<file path="src/rtl/hs_pkg.sv">
// Shared types for the 4-phase receive bridge and its benches.
package hs_pkg;

    typedef enum bit {IDLE, ACK} t_hs4_rx_state;

    typedef enum bit {FALL, RISE} t_change;

endpackage

</file>
<file path="src/rtl/hs_sync.sv">
// N-deep synchronizer chain for a single asynchronous bit.
module hs_sync #(
    parameter int STAGES = 2
) (
    input  logic clk,
    input  logic rst_n,
    input  logic d,
    output logic q
);

    logic [STAGES-1:0] chain;

    always_ff @(posedge clk or negedge rst_n) begin
        if (!rst_n) begin
            chain <= '0;
        end else begin
            chain <= {chain[STAGES-2:0], d};
        end
    end

    assign q = chain[STAGES-1];

endmodule

</file>
<file path="src/rtl/hs4_rx_bridge.sv">
// 4-phase bundled-data receiver feeding a 1-entry valid/ready output register.
module hs4_rx_bridge
    import hs_pkg::*;
#(
    parameter int DW          = 8,
    parameter int SYNC_STAGES = 2,
    parameter int CNT_W       = 8
) (
    input  logic             clk,
    input  logic             rst_n,
    input  logic             req_i,
    input  logic [DW-1:0]    data_i,
    output logic             ack_o,
    output logic             m_valid_o,
    input  logic             m_ready_i,
    output logic [DW-1:0]    m_data_o,
    output logic [CNT_W-1:0] xfer_cnt_o
);

    t_hs4_rx_state state;
    t_hs4_rx_state state_nx;
    logic          req_s;
    logic          fire;
    logic          free;
    logic          cap;

    hs_sync #(
        .STAGES(SYNC_STAGES)
    ) u_req_sync (
        .clk  (clk),
        .rst_n(rst_n),
        .d    (req_i),
        .q    (req_s)
    );

    assign fire = m_valid_o & m_ready_i;
    assign free = !m_valid_o | fire;

    always_comb begin
        state_nx = state;
        cap      = 1'b0;
        unique case (state)
            IDLE: begin
                if (req_s && free) begin
                    cap      = 1'b1;
                    state_nx = ACK;
                end
            end
            ACK: begin
                if (!req_s) begin
                    state_nx = IDLE;
                end
            end
        endcase
    end

    always_ff @(posedge clk or negedge rst_n) begin
        if (!rst_n) begin
            state <= IDLE;
        end else begin
            state <= state_nx;
        end
    end

    // Ack comes straight off the state flop so it never glitches.
    assign ack_o = (state == ACK);

    always_ff @(posedge clk or negedge rst_n) begin
        if (!rst_n) begin
            m_valid_o  <= 1'b0;
            m_data_o   <= '0;
            xfer_cnt_o <= '0;
        end else begin
            if (cap) begin
                m_valid_o <= 1'b1;
                m_data_o  <= data_i;
            end else if (fire) begin
                m_valid_o <= 1'b0;
            end
            if (fire) begin
                xfer_cnt_o <= xfer_cnt_o + 1'b1;
            end
        end
    end

endmodule
</file>
<file path="config.mk">
export PLATFORM = ihp-sg13g2
export DESIGN_NAME = hs4_rx_bridge
export DESIGN_NICKNAME = d
export VERILOG_FILES = /design/src/rtl/hs_pkg.sv /design/src/rtl/hs_sync.sv /design/src/rtl/hs4_rx_bridge.sv
export SDC_FILE = /design/constraint.sdc
export NUM_CORES = 1
export LEC_CHECK = 0
export BUFFER_PORTS_ARGS = -buffer_cell sg13g2_buf_4
export CAP_MARGIN = 30
export CORE_AREA = 20 20 83 86
export CTS_BUF_LIST = sg13g2_buf_4 sg13g2_buf_8
export CTS_CLUSTER_SIZE = 7
export DETAILED_ROUTE_END_ITERATION = 8
export DIE_AREA = 0 0 103 106
export GPL_ROUTABILITY_DRIVEN = 0
export PLACE_DENSITY = 0.68
export SYNTH_ARGS = -nofsm -noshare
export SYNTH_HDL_FRONTEND = slang
export SYNTH_SLANG_ARGS = --single-unit
</file>
<file path="constraint.sdc">
create_clock -name clk -period 1.4 [get_ports clk]
set_input_delay 0.28 -clock clk [delete_from_list [all_inputs] [get_ports clk]]
set_output_delay 0.28 -clock clk [all_outputs]
set_load 0.02 [all_outputs]
</file>
== Word level (Yosys, flattened, before mapping) ==
Index checks and enable logic that the tools add are counted.

* $add $sub $neg: 1
* Muxes and demuxes: 6
* Bitwise operators: 3
* Reductions and logical operators: 3

{| class="wikitable"
|+ Operator list
! cell !! number
|-
| 8-bit by 1-bit adder with 8-bit output, second input constant || 1
|-
| 1-bit 2-to-1 mux || 5
|-
| 1-bit one-hot mux with 2 select lines || 1
|-
| 2-bit nonzero test || 1
|-
| 1-bit AND || 1
|-
| 1-bit logical AND || 1
|-
| 1-bit logical NOT || 1
|-
| 1-bit NOT || 1
|-
| 1-bit OR || 1
|}

* Flip-flop bits (word level): 20
* Input port bits: 12
* Output and inout port bits: 18
* Logic and storage cells: 18

== Longest topological paths before layout ==
Gate-level depths: netlist (run 1).

* Word-level depth: 6
* Gate-level depth with buffers: 4
* Gate-level depth less buffers: 3

== Cells and area by module ==
From an unflattened synthesis (run 1), not the netlist that was laid out.

* Cell total of the unflattened synthesis: 55
* Area total of the unflattened synthesis: 1,409.8 µm²

{| class="wikitable"
|+ Modules (own cells, without submodules)
! module !! times used !! cells each !! area an instance (µm²) !! seq. area each (µm²)
|-
| hs4_rx_bridge || 1 || 53 || 1,311.8 || 881.8
|-
| hs_sync || 1 || 2 || 98.0 || 98.0
|}

== Worst setup path after synthesis (run 1) ==
Ideal clock, no wire load.

* Path type: flip-flop to flip-flop
* Start: reg m_valid_o
* End: reg xfer_cnt_o[7]
* Library setup time: 0.125 ns
* Arrival: 0.747 ns
* Data required time: 1.275 ns
* Setup slack: 0.529 ns
* Cell stages (with the launch flop): 4
* Path buffers: 0
* Period minus slack after synthesis: 0.871 ns
* Path through: dfrbpq_1 > nand4_1 > nor3_1 > xor2_1

* Word-level cells in the longest chain between the ends: 1

{| class="wikitable"
|+ RTL lines
! what !! line !! text
|-
| from (decl) || hs4_rx_bridge.sv:14 || <nowiki>output logic m_valid_o,</nowiki>
|-
| from (signal assigned) || hs4_rx_bridge.sv:70 || <nowiki>m_valid_o <= 1'b0;</nowiki>
|-
| from (signal assigned) || hs4_rx_bridge.sv:75 || <nowiki>m_valid_o <= 1'b1;</nowiki>
|-
| from (signal assigned) || hs4_rx_bridge.sv:78 || <nowiki>m_valid_o <= 1'b0;</nowiki>
|-
| 1-bit AND || hs4_rx_bridge.sv:36 || <nowiki>assign fire = m_valid_o & m_ready_i;</nowiki>
|-
| to (signal assigned) || hs4_rx_bridge.sv:81 || <nowiki>xfer_cnt_o <= xfer_cnt_o + 1'b1;</nowiki>
|-
| to (decl) || hs4_rx_bridge.sv:17 || <nowiki>output logic [CNT_W-1:0] xfer_cnt_o</nowiki>
|}

Every way passes these cells.
A chain may end at the register's enable or synchronous reset.

== Worst setup path after layout (run 1) ==
* Start: reg m_valid_o
* End: reg m_data_o[7]

* Word-level cells in the longest chain between the ends: 5
* Elaborated cells between the ends (all ways): 6
* Classes of those cells: 2 x mux; 2 x bitwise; 2 x reduce/logical

{| class="wikitable"
|+ RTL lines
! what !! line !! text
|-
| 1-bit AND or 1-bit logical NOT (tied branches) || hs4_rx_bridge.sv:36, hs4_rx_bridge.sv:37 ||
|-
| 1-bit OR * || hs4_rx_bridge.sv:37 || <nowiki>assign free = !m_valid_o | fire;</nowiki>
|-
| 1-bit logical AND * || hs4_rx_bridge.sv:44 || <nowiki>if (req_s && free) begin</nowiki>
|-
| 1-bit 2-to-1 mux * || hs4_rx_bridge.sv:44 ||
|-
| 1-bit 2-to-1 mux * || hs4_rx_bridge.sv:42 || <nowiki>unique case (state)</nowiki>
|-
| to (signal assigned) || hs4_rx_bridge.sv:76 || <nowiki>m_data_o <= data_i;</nowiki>
|-
| to (decl) || hs4_rx_bridge.sv:16 || <nowiki>output logic [DW-1:0] m_data_o,</nowiki>
|}

Every way passes the cells marked *; elsewhere a longest branch is shown, timed or not.

==> results of run 1 <==
path summary, 6_finish.rpt:
check	slack, ps	to	cells past startpoint	start
worst max-delay path	460	m_data_o[7]	4	m_valid_o
worst min-delay path	180	u_req_sync.chain[0]	1	req_i
max in group asynchronous	830	xfer_cnt_o[6]	2	rst_n
min in group asynchronous	300	m_data_o[5]	1	rst_n
worst min register to register	200	u_req_sync.chain[1]	0	u_req_sync.chain[0]
worst max register to register	460	m_data_o[7]	4	m_valid_o
kinds of logic after synthesis:
family                    count (synthesis)  synth area share (%)
AOI/OAI and AO/OA                         1                 0.644
xor gates and xnor gates                  8                  8.24
buffers and inverters                     3                  1.80
DFF                                      20                  69.5
muxes                                     8                  10.3
and+or+nand+nor                          15                  9.52
final cells by class:
cell class | instances | area share, %
Clock buffer | 5 | 3.78
Multi-Input combinational cell | 32 | 21.1
Sequential cell | 20 | 51.1
Inverter | 2 | 0.568
Timing Repair Buffer | 33 | 23.5
synthesized netlist by cell type, drive strengths merged:
master | instances | share of area, %
nand3 | 3 | 1.9
dfrbpq | 20 | 69
nand2b | 2 | 1.3
nand4 | 1 | 0.77
xor2 | 2 | 2.1
inv | 2 | 0.77
nand2 | 4 | 2.1
nor3 | 2 | 1.3
buf | 1 | 1.0
nor2b | 1 | 0.64
and4 | 1 | 1.0
nor2 | 1 | 0.51
xnor2 | 6 | 6.2
mux2 | 8 | 10
o21ai | 1 | 0.64
state kept, by name (all words and copies together) (netlist names):
| register | count |
|---|---|
| xfer_cnt_o | 8 |
| m_valid_o | 1 |
| ack_o | 1 |
| m_data_o | 8 |
| u_req_sync.chain | 2 |
power by group through the flow:
stage                     clock network (mW)  logic, mW  registers (mW)
final                                  0.244      0.349            1.02
after global routing                   0.274      0.375            1.03
after CTS                              0.251      0.358            1.02
after detailed placement                   0      0.359            1.03
after global placement                     0      0.353            1.03
after floorplan                            0     0.0863            1.08
per-layer routing:
layer	up-vias	wire length, µm	global-route usage, %
Metal5	-	0	0
Metal2	213	1080	7.36
Metal3	2	1300	6.48
Metal4	0	7	0
Metal1	278	-	-
worst reg2reg max path, stage delays in order (launching register included):
cell	delay, ps
dfrbpq_1	220
nand2b_1	80
nor2b_1	110
buf_1	210
mux2_1	210
stage by stage:
step	cell area (µm²)	hold slack [ps]	power, mW	util (%)
after floorplan	1410	184	1.17	-
after global placement	1850	185	1.38	48.9
after detailed placement	1850	189	1.39	48.9
after CTS	1920	178	1.63	50.8
after global routing	1920	168	1.68	50.8
final	1920	183	1.61	50.8
==> impl_metrics.csv, run 1 <==
group,metric,value,unit
power_and_ir_drop,pwr-share-comb,21.7,%
logic_synthesis,ys_ff_latch,20,
setup_path,cp_cell_sequence,"nand2b_1 > nor2b_1 > buf_1 > mux2_1",
power_and_ir_drop,p_sw,0.340,mW
sta,timing.final.ws_setup,461,ps
power_and_ir_drop,power.density,840,mW/mm²
job,max-cap-violations,0,
floorplanning,die_h,106,µm
sta,rsz0062_at_grt,"no",
sta,fmax,1.06,GHz
grt,grt-ovfl-total,0,
logic_synthesis,netlist_area,0.00141,mm²
floorplanning,io_pins,30,
clock_network,cts_hold_buf,0,
logic_synthesis,syn_area_per_cell,25.6,µm²
placed_design,hpwlAfterDp,1990,µm
status,status,"completed",
drt,ant_nets,0,
power_and_ir_drop,p_int,1.27,mW
drt,vias_per_cell,5.36,
setup_path,start_kind,"flip-flop",
grt,track_usage,3.44,%
finish,final_layout_size_suffix_gt1_share,37.0,%
clock_network,root_buffer,"buf_4",
drt,vias,493,
finish,fillers,214,
setup_path,crit_path_end_kind,"flip-flop",
clock_network,cts_max_path_buffers,2,
power_and_ir_drop,swShare,21.1,%
setup_path,criticalPathCategory,"reg2reg",
setup_path,crit_required,1470,ps
finish,synthToLayoutAreaGrowth,36.0,%
grt,grt_max_degree,9,
min_path,worstHoldPathType,"in2reg",
sta,setup_viol,0,
floorplanning,die_x,103,µm
clock_network,cts_sinks,20,
sta,period_needed,939,ps
finish,layout_commonest_cell,"buf_4",
sta,relSlewSlack,90.3,%
floorplanning,initial_core_util,37.4,%
finish,final_cell_mix,"34 x buf_4, 20 x dfrbpq_1, 8 x mux2_1, 6 x xnor2_1",
sta,drv_fanout,0,
setup_path,critical_path.max_fanout,8,
finish,fin_nets,106,
clock_network,cts_tree,"built",
finish,multiInputGateArea,405,µm²
clock_network,cts_buffers,5,
drt,drt-initial-drc-count,5,
finish,regArea,980,µm²
logic_synthesis,syn_inst,55,
clock_network,clk_latency,180,ps
power_and_ir_drop,leakage,129,nW
power_and_ir_drop,seqPwrFrac,63.2,%
logic_synthesis,syn-num-nets,67,
finish,fin_cells,92,
floorplanning,n_tap_cell,0,
logic_synthesis,yosysUniqueCellTypes,15,
drt,wl_per_cell,26.0,µm
clock_network,h-tree-depth,2,
placed_design,dp_slack,285,ps
floorplanning,num_rows,16,
sta,hold_violations,0,
setup_path,path_buf_inv,1,
power_and_ir_drop,p_clk_share,15.1,%
power_and_ir_drop,vdd_drop_max,13.3,mV
logic_synthesis,yosys_warnings,1,
grt,grt_pass1_vias,560,
finish,n_antenna_cell,0,
floorplanning,coreArea,0.00377,mm²
sta,final_max_slew_viol_count,0,
clock_network,clk_pin_slew_worst_paths,40,ps
drt,drt_pass1_iterations,3,
sta,clock_skew,1.28,ps
clock_network,cts_setup_buffers,0,
clock_network,postCtsResizedCells,0,
grt,grt_pass1_wl,3780,µm
setup_path,critPathTopFamily,"flip-flops",
setup_path,cp_slowest_cell,"dfrbpq_1",
setup_path,cp_slowest_stage_delay,220,ps
logic_synthesis,yosysSeqAreaShare,69.5,%
sta,post-route-period-util,67.1,%
drt,route.detailed.drc,0,
grt,antenna_found_initial,0,
setup_path,arrival,1010,ps
floorplanning,die_area,0.0109,mm²
drt,routed_wirelength,2390,µm
sta,setup_tns,0,ps
sta,worst_pin_slew,243,ps
placed_design,dp_cells,87,
placed_design,port_buffers,29,
Power figures use the tool's default switching activity.
==> run 2: changes to the inputs <==
==> constraint.sdc (replaced) <==
create_clock -name clk -period 0.95 [get_ports clk]
set_input_delay 0.19 -clock clk [delete_from_list [all_inputs] [get_ports clk]]
set_output_delay 0.19 -clock clk [all_outputs]
set_load 0.02 [all_outputs]
==> impl_metrics.csv, run 2 (synthesized netlist as in run 1, its figures left out) <==
group,metric,value,unit
grt,grt_pass1_wl,3870,µm
sta,holdWs,91.9,ps
finish,layout_commonest_cell,"buf_4",
status,status,"completed",
placed_design,port_buffers,29,
setup_path,start_kind,"flip-flop",
sta,hold_violations,0,
sta,drv_fanout,0,
min_path,worstHoldPathType,"in2reg",
floorplanning,coreArea,0.00377,mm²
floorplanning,n_tap_cell,0,
grt,grt_max_degree,9,
floorplanning,num_rows,16,
power_and_ir_drop,p_clk_share,15.2,%
sta,rsz0062_at_grt,"no",
power_and_ir_drop,leakage,131,nW
setup_path,crit_path_end_kind,"flip-flop",
drt,vias_per_cell,5.29,
floorplanning,io_pins,30,
sta,fmax,1.17,GHz
clock_network,cts_setup_buffers,0,
setup_path,cp_slowest_cell,"dfrbpq_1",
setup_path,critical_path.max_fanout,6,
drt,ant_nets,0,
floorplanning,die_area,0.0109,mm²
drt,route.detailed.drc,0,
setup_path,arrival,910,ps
drt,vias,503,
finish,n_antenna_cell,0,
setup_path,crit_required,1010,ps
drt,routed_wirelength,2440,µm
power_and_ir_drop,fin_total_pwr,2.41,mW
finish,synthToLayoutAreaGrowth,39.0,%
drt,dr_wl_metal4,0,µm
sta,setup_viol,0,
sta,worst_pin_slew,138,ps
placed_design,hpwlAfterDp,2030,µm
drt,metal2_length,1110,µm
finish,fin_nets,109,
clock_network,h-tree-depth,2,
clock_network,cts_hold_buf,0,
setup_path,criticalPathCategory,"reg2reg",
finish,fin_cells,95,
drt,drt-initial-drc-count,6,
setup_path,critPathTopFamily,"simple AND/OR/NAND/NOR gates",
sta,final_max_slew_viol_count,0,
power_and_ir_drop,pwr-share-comb,23.5,%
floorplanning,die_x,103,µm
power_and_ir_drop,p_sw,0.518,mW
finish,final_cell_mix,"34 x buf_4, 20 x dfrbpq_1, 8 x mux2_1, 6 x xnor2_1",
clock_network,cts_buffers,5,
power_and_ir_drop,swShare,21.5,%
placed_design,dp_cells,90,
clock_network,cts_sinks,20,
finish,fillers,196,
sta,clock_skew,4.60,ps
grt,grt_pass1_vias,572,
drt,drt_pass1_iterations,3,
setup_path,cp_cell_sequence,"nand4_1 > buf_2 > nor3_1 > xor2_1",
drt,wl_per_cell,25.7,µm
power_and_ir_drop,seqPwrFrac,61.3,%
floorplanning,die_h,106,µm
grt,track_usage,3.52,%
finish,top_regs,"m_data_o (8), xfer_cnt_o (8), u_req_sync.chain (2)",
setup_path,path_buf_inv,1,
finish,final_util,51.9,%
clock_network,postCtsResizedCells,0,
floorplanning,initial_core_util,37.4,%
power_and_ir_drop,power.density,1230,mW/mm²
sta,relSlewSlack,94.5,%
clock_network,cts_tree,"built",
clock_network,clk_latency,190,ps
job,max-cap-violations,0,
power_and_ir_drop,vdd_drop_max,11.1,mV
clock_network,cts_max_path_buffers,2,
drt,wl_metal3,1330,µm
clock_network,root_buffer,"buf_4",
clock_network,clk_pin_slew_worst_paths,40,ps
setup_path,cp_slowest_stage_delay,230,ps
grt,antenna_found_initial,0,
finish,final_layout_size_suffix_gt1_share,38.9,%
power_and_ir_drop,p_int,1.89,mW
sta,post-route-period-util,89.6,%
sta,setup_tns,0,ps
sta,period_needed,851,ps
grt,grt-ovfl-total,0,
==> run 2: cell count changes in the layout (fill, tap and decap cells not counted) <==
cell and change:
buf_2 +2, buf_8 +1
==> run 2: path summary, 6_finish.rpt <==
check                                    start                   to  slack (ps)  depth (start not counted)
setup / recovery                     m_valid_o        xfer_cnt_o[6]         100                          4
hold / removal                           req_i  u_req_sync.chain[0]          90                          1
min in group asynchronous                rst_n          m_data_o[5]         190                          1
hold reg to reg            u_req_sync.chain[0]  u_req_sync.chain[1]         200                          0
setup reg to reg                     m_valid_o        xfer_cnt_o[6]         100                          4
max in group asynchronous                rst_n          m_data_o[0]         560                          2
==> run 2: metrics by stage <==
step | setup slack, ps | cell area [µm²]
global route | 0.216 | 1960
global placement | 59.5 | 1890
CTS | 81.3 | 1960
finish | 98.9 | 1960
floorplan | 78.5 | 1410
detailed placement | 46.4 | 1890
==> run 2: worst reg2reg max path: stages (launching register included) <==
cell,delay (ps)
dfrbpq_1,230
nand4_1,130
buf_2,110
nor3_1,120
xor2_1,130
==> run 2: layout make-up <==
class	count	area (µm²)	share of cell area, %
multi-input cells	32	405	20.6
repair buffers	36	492	25.1
flip-flops and latches	20	980	50.0
inverters	2	10.9	0.556
clock buffers	5	72.6	3.70
==> run 2: metal layers <==
layer	part of all wire [%]	GRT usage (%)
Metal3	54	6.35
Metal4	0	0
Metal5	0	0
Metal2	46	7.91
==> run 2: power groups by stage <==
stage | clock network (mW) | registers, mW | logic [mW]
floorplan | 0 | 1.60 | 0.127
global placement | 0 | 1.49 | 0.571
detailed placement | 0 | 1.49 | 0.581
CTS | 0.376 | 1.48 | 0.580
global route | 0.402 | 1.50 | 0.609
finish | 0.366 | 1.48 | 0.568
==> run 3: changes to the inputs <==
==> constraint.sdc (replaced) <==
create_clock -name clk -period 0.9 [get_ports clk]
set_input_delay 0.18 -clock clk [delete_from_list [all_inputs] [get_ports clk]]
set_output_delay 0.18 -clock clk [all_outputs]
set_load 0.02 [all_outputs]
==> impl_metrics.csv, run 3 (synthesized netlist as in run 1, its figures left out) <==
group,metric,value,unit
status,status,"completed",
grt,track_usage,3.86,%
setup_path,critPathTopFamily,"simple AND/OR/NAND/NOR gates",
power_and_ir_drop,vdd_drop_max,5.15,mV
floorplanning,die_x,103,µm
clock_network,cts_max_path_buffers,2,
setup_path,path_buf_inv,1,
finish,fillers,211,
floorplanning,initial_core_util,37.4,%
grt,antenna_found_initial,0,
setup_path,criticalPathCategory,"reg2reg",
setup_path,crit_path_end_kind,"flip-flop",
sta,clock_skew,3.33,ps
drt,drt_pass1_iterations,2,
clock_network,h-tree-depth,2,
drt,drt-initial-drc-count,17,
grt,grt_pass1_vias,600,
sta,rsz0062_at_grt,"no",
finish,final_layout_size_suffix_gt1_share,41.7,%
drt,route.detailed.drc,0,
clock_network,cts_tree,"built",
placed_design,port_buffers,29,
setup_path,critical_path.max_fanout,4,
setup_path,cp_cell_sequence,"nand4_1 > buf_2 > nor3_1 > xor2_1",
sta,hold_violations,0,
finish,regArea,982,µm²
finish,fin_nets,110,
grt,grt_pass1_wl,4210,µm
floorplanning,n_tap_cell,0,
setup_path,cp_slowest_cell,"dfrbpq_1",
floorplanning,die_area,0.0109,mm²
finish,layout_commonest_cell,"buf_4",
min_path,worstHoldPathType,"in2reg",
sta,period_needed,839,ps
sta,worst_pin_slew,149,ps
drt,ant_nets,0,
clock_network,clk_latency,180,ps
drt,routed_wirelength,2740,µm
floorplanning,io_pins,30,
power_and_ir_drop,power.density,1290,mW/mm²
clock_network,clk_pin_slew_worst_paths,40,ps
placed_design,hpwlAfterDp,2140,µm
clock_network,cts_sinks,20,
sta,setup_tns,0,ps
sta,fmax,1.19,GHz
placed_design,dpl_cell_area,0.00189,mm²
setup_path,arrival,900,ps
sta,drv_fanout,0,
floorplanning,die_h,106,µm
job,max-cap-violations,0,
setup_path,start_kind,"flip-flop",
drt,vias_per_cell,5.44,
power_and_ir_drop,leakage,127,nW
finish,final_area,0.00198,mm²
setup_path,crit_required,960,ps
sta,setup_viol,0,
finish,n_antenna_cell,0,
finish,final_cell_mix,"34 x buf_4, 19 x dfrbpq_1, 8 x mux2_1, 6 x xnor2_1",
grt,grt_max_degree,9,
finish,top_regs,"m_data_o (8), xfer_cnt_o (8), u_req_sync.chain (2)",
clock_network,root_buffer,"buf_4",
sta,post-route-period-util,93.2,%
finish,multiInputGateArea,412,µm²
drt,vias,522,
floorplanning,num_rows,16,
grt,grt-ovfl-total,0,
drt,wl_per_cell,28.6,µm
sta,relSlewSlack,94.1,%
setup_path,cp_slowest_stage_delay,220,ps
finish,synthToLayoutAreaGrowth,40.3,%
finish,final_util,52.4,%
clock_network,cts_buffers,5,
floorplanning,coreArea,0.00377,mm²
sta,final_max_slew_viol_count,0,
-- run 3: cell types whose count changed in the layout (fill, tap and decap cells not counted), sizes merged --
| cell | change |
|---|---|
| buf | +1 |
-- run 3: final cells by class --
class / count / share of cell area (%)
Inverter: 2 / 0.550
Sequential cell: 20 / 49.6
Clock buffer: 5 / 3.67
Timing Repair Buffer: 37 / 25.3
Multi-Input combinational cell: 32 / 20.8
-- run 3: stage by stage --
| stage | power (mW) | std cells | hold slack, ps | setup WS [ps] |
|---|---|---|---|---|
| 6_report | 2.56 | 96 | 83.1 | 61.1 |
| 5_1_grt | 2.67 | 96 | 68.2 | 3.11 |
| 4_1_cts | 2.58 | 96 | 79.1 | 12.1 |
| 3_5_place_dp | 2.19 | 90 | 190 | 3.50 |
| 3_3_place_gp | 2.17 | 90 | 186 | 6.41 |
| 2_1_floorplan | 1.82 | 55 | 184 | 28.5 |
-- run 3: final timing paths --
check                                    startpoint                   to  slack [ps]  cells past startpoint
worst min-delay path                          req_i  u_req_sync.chain[0]          80                      1
worst max register to register        xfer_cnt_o[1]        xfer_cnt_o[6]          60                      4
max in group asynchronous                     rst_n  u_req_sync.chain[1]         510                      2
min in group asynchronous                     rst_n          m_data_o[5]         210                      1
worst min register to register  u_req_sync.chain[0]  u_req_sync.chain[1]         200                      0
worst max-delay path                  xfer_cnt_o[1]        xfer_cnt_o[6]          60                      4
-- run 3: routing by layer --
metal / vias up / GRT usage [%] / wire (µm)
Metal4: 0 / 0 / 0
Metal2: 237 / 9.47 / 1390
Metal5: - / 0 / 0
Metal3: 0 / 6.42 / 1350
Metal1: 285 / - / -
-- run 3: report_power, final --
part           internal, mW  switching [mW]
logic                 0.329           0.264
registers              1.47           0.113
clock network         0.204           0.183
total                  2.00           0.560
-- run 3: repair_timing --
item,CTS,global route
gates resized for setup,0,2
hold buffers,0,0
endpoints found under the setup margin,1,2
pin swaps,1,0
setup buffers,1,0
